## src/rtl/npu_inst_sequencer.sv

```systemverilog
// NPU program sequencer: fetches 128-bit instructions from on-chip SRAM, dispatches commands to
// the compute engine over valid/ready and posts a completion status byte for software to poll.
module npu_inst_sequencer #(
  parameter int unsigned INST_AW   = 9,
  parameter int unsigned INST_DW   = 128,
  parameter int unsigned DONE_AW   = 9,
  parameter int unsigned DONE_ADDR = 0,
  parameter int unsigned RD_LAT    = 1
) (
  input  logic               clk,
  input  logic               reset,
  input  logic               start,
  input  logic [INST_AW-1:0] start_pc,
  output logic               busy,
  output logic               err,
  output logic [15:0]        inst_count,
  output logic [INST_AW-1:0] inst_address,
  output logic               inst_chipselect,
  output logic               inst_clken,
  output logic               inst_write,
  input  logic [INST_DW-1:0] inst_readdata,
  output logic               cmd_valid,
  input  logic               cmd_ready,
  output logic [7:0]         cmd_opcode,
  output logic [INST_DW-9:0] cmd_payload,
  output logic [DONE_AW-1:0] done_address,
  output logic               done_chipselect,
  output logic               done_clken,
  output logic               done_write,
  output logic [7:0]         done_writedata
);

  typedef enum logic [2:0] {
    StIdle,
    StClear,
    StFetch,
    StWait,
    StDecode,
    StIssue,
    StPost
  } state_e;

  localparam logic [INST_AW-1:0] PcMax   = '1;
  localparam logic [7:0]         OpHalt  = 8'h00;
  localparam logic [7:0]         OpNop   = 8'hFF;
  localparam logic [7:0]         StatRun = 8'h00;
  localparam logic [7:0]         StatOk  = 8'h01;
  localparam logic [7:0]         StatOvr = 8'h02;

  state_e               state_q, state_d;
  logic [INST_AW-1:0]   pc_q, pc_d;
  logic                 busy_q, busy_d;
  logic                 err_q, err_d;
  logic [15:0]          count_q, count_d;
  logic                 inst_cs_q, inst_cs_d;
  logic                 cmd_valid_q, cmd_valid_d;
  logic [7:0]           opcode_q, opcode_d;
  logic [INST_DW-9:0]   payload_q, payload_d;
  logic                 done_cs_q, done_cs_d;
  logic [7:0]           status_q, status_d;

  logic [7:0]           rd_opcode;
  logic                 pc_at_max;

  assign rd_opcode = inst_readdata[INST_DW-1 -: 8];
  assign pc_at_max = (pc_q == PcMax);

  always_comb begin
    state_d     = state_q;
    pc_d        = pc_q;
    busy_d      = busy_q;
    err_d       = err_q;
    count_d     = count_q;
    cmd_valid_d = cmd_valid_q;
    opcode_d    = opcode_q;
    payload_d   = payload_q;
    status_d    = status_q;
    // Chip selects are single-cycle strobes aligned with the state that owns them.
    inst_cs_d   = 1'b0;
    done_cs_d   = 1'b0;

    unique case (state_q)
      StIdle: begin
        if (start) begin
          state_d   = StClear;
          pc_d      = start_pc;
          count_d   = 16'd0;
          err_d     = 1'b0;
          busy_d    = 1'b1;
          done_cs_d = 1'b1;
          status_d  = StatRun;
        end
      end
      StClear: begin
        state_d   = StFetch;
        inst_cs_d = 1'b1;
      end
      StFetch: begin
        state_d = (RD_LAT == 2) ? StWait : StDecode;
      end
      StWait: begin
        state_d = StDecode;
      end
      StDecode: begin
        opcode_d  = rd_opcode;
        payload_d = inst_readdata[INST_DW-9:0];
        if (rd_opcode == OpHalt) begin
          state_d   = StPost;
          done_cs_d = 1'b1;
          status_d  = StatOk;
        end else if (rd_opcode == OpNop) begin
          if (pc_at_max) begin
            state_d   = StPost;
            err_d     = 1'b1;
            done_cs_d = 1'b1;
            status_d  = StatOvr;
          end else begin
            state_d   = StFetch;
            pc_d      = pc_q + INST_AW'(1);
            inst_cs_d = 1'b1;
          end
        end else begin
          state_d     = StIssue;
          cmd_valid_d = 1'b1;
        end
      end
      StIssue: begin
        if (cmd_ready) begin
          cmd_valid_d = 1'b0;
          if (count_q != 16'hFFFF) begin
            count_d = count_q + 16'd1;
          end
          // The last SRAM word is a dead end: flag overrun rather than wrap to address 0.
          if (pc_at_max) begin
            state_d   = StPost;
            err_d     = 1'b1;
            done_cs_d = 1'b1;
            status_d  = StatOvr;
          end else begin
            state_d   = StFetch;
            pc_d      = pc_q + INST_AW'(1);
            inst_cs_d = 1'b1;
          end
        end
      end
      StPost: begin
        state_d = StIdle;
        busy_d  = 1'b0;
      end
      default: begin
        state_d = StIdle;
      end
    endcase
  end

  always_ff @(posedge clk) begin
    if (reset) begin
      state_q     <= StIdle;
      pc_q        <= '0;
      busy_q      <= 1'b0;
      err_q       <= 1'b0;
      count_q     <= 16'd0;
      inst_cs_q   <= 1'b0;
      cmd_valid_q <= 1'b0;
      opcode_q    <= 8'd0;
      payload_q   <= '0;
      done_cs_q   <= 1'b0;
      status_q    <= 8'd0;
    end else begin
      state_q     <= state_d;
      pc_q        <= pc_d;
      busy_q      <= busy_d;
      err_q       <= err_d;
      count_q     <= count_d;
      inst_cs_q   <= inst_cs_d;
      cmd_valid_q <= cmd_valid_d;
      opcode_q    <= opcode_d;
      payload_q   <= payload_d;
      done_cs_q   <= done_cs_d;
      status_q    <= status_d;
    end
  end

  assign busy            = busy_q;
  assign err             = err_q;
  assign inst_count      = count_q;
  assign inst_address    = pc_q;
  assign inst_chipselect = inst_cs_q;
  assign inst_clken      = 1'b1;
  assign inst_write      = 1'b0;
  assign cmd_valid       = cmd_valid_q;
  assign cmd_opcode      = opcode_q;
  assign cmd_payload     = payload_q;
  assign done_address    = DONE_AW'(DONE_ADDR);
  assign done_chipselect = done_cs_q;
  assign done_clken      = 1'b1;
  assign done_write      = done_cs_q;
  assign done_writedata  = status_q;

endmodule

```

## config.mk

```make
export PLATFORM = asap7
export DESIGN_NAME = npu_inst_sequencer
export DESIGN_NICKNAME = d
export VERILOG_FILES = /design/src/rtl/npu_inst_sequencer.sv
export SDC_FILE = /design/constraint.sdc
export NUM_CORES = 1
export LEC_CHECK = 0
export ABC_AREA = 1
export BUFFER_PORTS_ARGS = -buffer_cell BUFx2_ASAP7_75t_R
export CELL_PAD_IN_SITES_DETAIL_PLACEMENT = 0
export CELL_PAD_IN_SITES_GLOBAL_PLACEMENT = 1
export CORE_UTILIZATION = 35
export CORNER = TC
export DETAILED_ROUTE_END_ITERATION = 7
export PLACE_DENSITY_LB_ADDON = 0.05
export SYNTH_ARGS = -nofsm -noshare
export SYNTH_HDL_FRONTEND = slang
export SYNTH_SLANG_ARGS = --single-unit
```

## constraint.sdc

```tcl
# times in ps, capacitances in fF
create_clock -name clk -period 290 [get_ports clk]
set_input_delay 43.5 -clock clk [delete_from_list [all_inputs] [get_ports clk]]
set_output_delay 43.5 -clock clk [all_outputs]
set_load 2 [all_outputs]
```

* Word level (Yosys, flattened, before mapping)
Cells that the tools add are included.
Word-level totals: bits in registers 169, bits of input ports 141, output and inout bits 179, logic and storage cells 87
Cells by class: add/subtract/negate cells 2, equal/unequal tests 16, muxes and demuxes 45, reductions and logical operators 13
Operators by type and width (number):
- $mux 16 | 3
- $mux 9 | 5
- $mux 8 | 5
- $pmux 16 s2 | 1
- $pmux 9 s3 | 1
- $pmux 8 s3 | 1
- $mux 1 | 18
- $add 16x1->16 const B | 1
- $ne 16x16->1 const B | 1
- $mux 3 | 5
- $pmux 3 s5 | 1
- $ne 2x2->1 const B | 6
- $reduce_and 4->1 | 3
- $add 9x1->9 const B | 1
- $eq 3x3->1 const B | 3
- $eq 9x9->1 const B | 1
- $pmux 1 s3 | 3
- $eq 8x8->1 const B | 1
- $logic_not 8->1 | 1
- $eq 3x2->1 const B | 2
- $reduce_bool 2->1 | 3
- $reduce_and 5->1 | 1
- $pmux 1 s2 | 2
- $reduce_and 2->1 | 2
- 5 further kinds | 5

* Logic depth before layout (Yosys ltp)
depth in word-level cells 5, gate-level depth with buffers 10, depth with buffers taken out 10

* Least setup slack after synthesis
No wires, ideal clock.
kind register to register, start point reg state_q[1], end point reg pc_q[8], in the netlist inst_address[8], setup time 20.6 ps, arrival 272.1 ps, data required time 269.4 ps, slack -2.7 ps, stages on the path, launching flop included 10, path buffers 0, clock period less this slack 292.7 ps, path through DFFHQNx1 -> INVx4 -> NOR2x2 -> INVx3 -> NAND2x1 -> NAND3x1 -> NOR2x1 -> NAND2x2 -> NOR2x1 -> NOR2x1
Between the ends: word-level cells in the longest chain between the ends 3, elaborated cells on any way between the ends 10, those cells by class eq/ne: 6; mux: 1; reduce/logical: 3
RTL lines:
- start: declaration | RTL line 50 | state_e state_q, state_d;
- start signal: assignment | RTL line 158 | state_q <= StIdle;
- start signal: assignment | RTL line 170 | state_q <= state_d;
- $eq 3x3->1 or $logic_not 3->1 (tied branches) | RTL line 82 | unique case (state_q)
- $ne 2x2->1 (no line) or $reduce_bool 3->1 (tied branches)
- $reduce_and 5->1 (no line)
- end signal: assignment | RTL line 171 | pc_q <= pc_d;
- end: declaration | RTL line 51 | logic [INST_AW-1:0] pc_q, pc_d;
Several ways; a longest one is shown, not always the timed one. A chain may end at the register's enable or synchronous reset.

* Final worst setup path
start point reg state_q[1], end point reg status_q[7], in the netlist done_writedata[7]
Between the ends: word-level cells in the longest chain between the ends 3, elaborated cells on any way between the ends 9, those cells by class eq/ne: 5; mux: 1; reduce/logical: 3
RTL lines:
- $eq 3x3->1 or $logic_not 3->1 (tied branches) | RTL line 82
- $ne 3x3->1 (no line), or another cell as far along
- $reduce_and 4->1 (no line)
- end signal: assignment | RTL line 180 | status_q <= status_d;
- end: declaration | RTL line 60 | logic [7:0] status_q, status_d;
Several ways; a longest one is shown, not always the timed one.

==> impl_metrics.toml <==
[global_routing]
grt.overflow.total = 0
grtUsageTotal = 0.0911
grt_max_degree = 76
grt_pass1_wl_mm = 4.78
grt_pass1_vias = 9705

[finish]
drive_above_1_share = 0.627
syn2layout_area_growth_pct = 44.7
antenna_cells = 0
nets = 1660
stdcell_count = 1666
utilization = 0.513

[power]
p_int_mw = 1.48
peakVddDrop_mv = 4.17
sw_frac_of_total = 0.285
leakagePower_nw = 175
powerDensity_nw_per_um2 = 12200
pwr-share-comb = 0.280
clkPwrFrac = 0.322
power.switching_uw = 589
p_seq_frac = 0.398

[yosys]
synth_fa_ha_area_frac = 0
synth_compound_area_frac = 0.312
yosys.area_share.simple = 0.139
avgSynthCellArea_um2 = 0.124
ys_seq_area_frac = 0.422
ys_types = 32
yosys_warnings = 1
synth_comb_area_leader = "compound AO/OA/AOI/OAI gates"
netlist.area_leader.share = 0.422
synth_xor_area_frac = 0.00962
synthTopCellsByCount = "OA21x2 (261), INVx1 (185), DFFHQNx1 (169)"
syn_inst = 938
synthArstFlopShare = 0
synth_area_um2 = 117
synth_most_common_cell = "OA21x2"
ys_seq_elements = 169
synth_top_cell_by_area = "DFFHQNx1"
synth_flop_cell = "DFFHQNx1"
yosys-top-cells-area = "DFFHQNx1 (42%), OA21x2 (23%), INVx1 (6.9%), NAND2x1 (4.6%), AOI21x1 (4.5%)"

[cts]
insertion_delay_ps = 87
clock_path_buffers = 2
cts-htree-levels = 4
clk_pin_slew_ps = 17
cts_made_buffers = 17
cts_tree = "done"
cts_root_buffer = "BUFx4"
clkSinkCount = 169

[floorplan]
die_area_um2 = 411
die_w_um = 20.3
start_util = 0.355
core_um2 = 329
io_pins = 320
die_h_um = 20.3
row_count = 67

[drt]
remaining_drc_errors = 0
wl_m4_um = 271
final_antenna_net_count = 0
routed_wl_mm = 3.09
top_layer = "M5"
drt-initial-drc-count = 69
drtPass1Iterations = 4
num_vias = 9984
avgViaCountPerCell = 5.99
dr_wl_m3_mm = 1.38
wl_per_cell_um = 1.86
wl_m2_mm = 1.29

[hold_path]
holdPathEnd = "done_writedata[5]$_SDFFE_PP0P_"
min_path_cells = 3
hold_class = "in -> reg"
hp-start = "reset"

[sta]
rsz0062_at_grt = "false"
setup_viol = 0
finalClockSkew_ps = 5.70
slew_violations = 0
finalHoldViolations = 0
tightest_slew_ps = 102
fmax_mhz = 3580
relSlewSlack = 0.680
fin_ws_ps = 11.0
min_period_ps = 279
fin_crit_sh = 0.962

[setup_path]
path_class = "reg -> reg"
crit_path_end_kind = "flop"
rr_worst_depth = 10
start_kind = "flop"
arrival_ps = 356
r2r_slack_ps = 11
cp_data_required_time_ps = 367
cp_max_fo = 11
r2r-start = "state_q[1]$_SDFFE_PP0P_"
r2r-end = "done_writedata[7]$_SDFFE_PP0P_"

[place]
port_buffers = 307
hpwl_mm = 2.17
dp.cells = 1363
dpl_worst_slack_ps = -3.77
place.gp.congestion = 0.549

[job]
cap_viol_max_count = 0

[outcome]
status = "finished, final reports clean"
## how the worst max path moves through the flow
stage                                     endpoint  slack [ps]                    start  depth (start not counted)
finish              done_writedata[7]$_SDFFE_PP0P_          11  state_q[1]$_SDFFE_PP0P_                         10
global route            inst_count[7]$_SDFFE_PP0P_        0.02  state_q[1]$_SDFFE_PP0P_                         11
CTS                    inst_count[14]$_SDFFE_PP0P_           3  state_q[1]$_SDFFE_PP0P_                         10
detailed placement  done_writedata[2]$_SDFFE_PP0P_          -4  state_q[1]$_SDFFE_PP0P_                          9
global placement    done_writedata[7]$_SDFFE_PP0P_          -2  state_q[1]$_SDFFE_PP0P_                          9
floorplan             inst_address[8]$_SDFFE_PP0P_        -0.2  state_q[1]$_SDFFE_PP0P_                          9
## layer usage
layer  vias up  GRT usage
M1        4096          -
M2        5191      0.211
M3         525      0.170
M4         172     0.0367
M5           0     0.0299
M6           0          0
M7           -          0
## sequential cells by signal (all words and copies together), names as in the netlist
signal / cells
busy: 1
cmd_payload: 120
state_q: 3
cmd_valid: 1
err: 1
cmd_opcode: 8
done_writedata: 8
inst_chipselect: 1
done_chipselect: 1
inst_count: 16
inst_address: 9
## kinds of logic (layout without fill, tap and decap cells)
logic type      count (synthesis)  count (layout)
flops                         169             169
other cells                     2              12
buf+inv                       255             839
compound gates                347             347
simple gates                  158             158
xor+xnor                        7               7
## final cells by class
type | instances | area, um^2
Fill cell | 1849 | 160
Multi-Input combinational cell | 512 | 53.9
Sequential cell | 169 | 49.3
Timing Repair Buffer | 617 | 46.7
Inverter | 190 | 8.53
Clock buffer | 27 | 5.44
Tap cell | 134 | 3.91
Tie cell | 12 | 0.525
Clock inverter | 5 | 0.452
## worst max-delay path, stage by stage (launching register included)
cell and delay [ps]:
DFFHQNx2 74, INVx4 15, NOR2x2 22, NAND2x2 24, BUFx6f 29, INVx1 20, AOI21x1 18, BUFx6f 24
NOR2x1 13, NAND2x1 15, AOI21x1 11
## through the flow
step                      TNS, ps  hold WS [ps]  power [mW]  cell area (um^2)
after floorplan            -0.190          54.2        1.21               117
after detailed placement    -22.8          56.3        1.35               143
after global placement      -4.26          56.7        1.35               143
final                           0          11.0        2.07               169
after CTS                       0          1.04        2.07               168
after global routing            0          5.19        2.13               169
## repair_timing
action,4_1_cts,5_1_grt
hold endpoints to repair,133,1
gates resized for setup,0,5
gates cloned,0,1
endpoints found under the setup margin,9,21
setup buffers,2,6
pin swaps,0,4
hold buffers,261,1
## cells in the final DEF, fill, tap and decap left out, types with 6 or more instances in the layout
cell / n
DFFHQNx1: 167
NAND2x1: 60
BUFx3: 32
OA21x2: 261
BUFx2: 569
OAI21x1: 22
NAND3x1: 6
INVx1: 182
TIELOx1: 10
INVx3: 8
AO21x1: 14
AOI21x1: 45
NOR2x1: 44
NAND2x2: 13
XOR2x2: 7
BUFx6f: 14
BUFx10: 21
AND2x2: 11
## power groups by stage
stage | registers, mW | logic (mW) | clock network, mW
2_1_floorplan | 0.844 | 0.364 | 0
6_report | 0.821 | 0.579 | 0.666
3_5_place_dp | 0.846 | 0.506 | 0
3_3_place_gp | 0.846 | 0.507 | 0
5_1_grt | 0.822 | 0.608 | 0.697
4_1_cts | 0.821 | 0.570 | 0.677
Note: power is estimated with default switching activity, not from simulation.
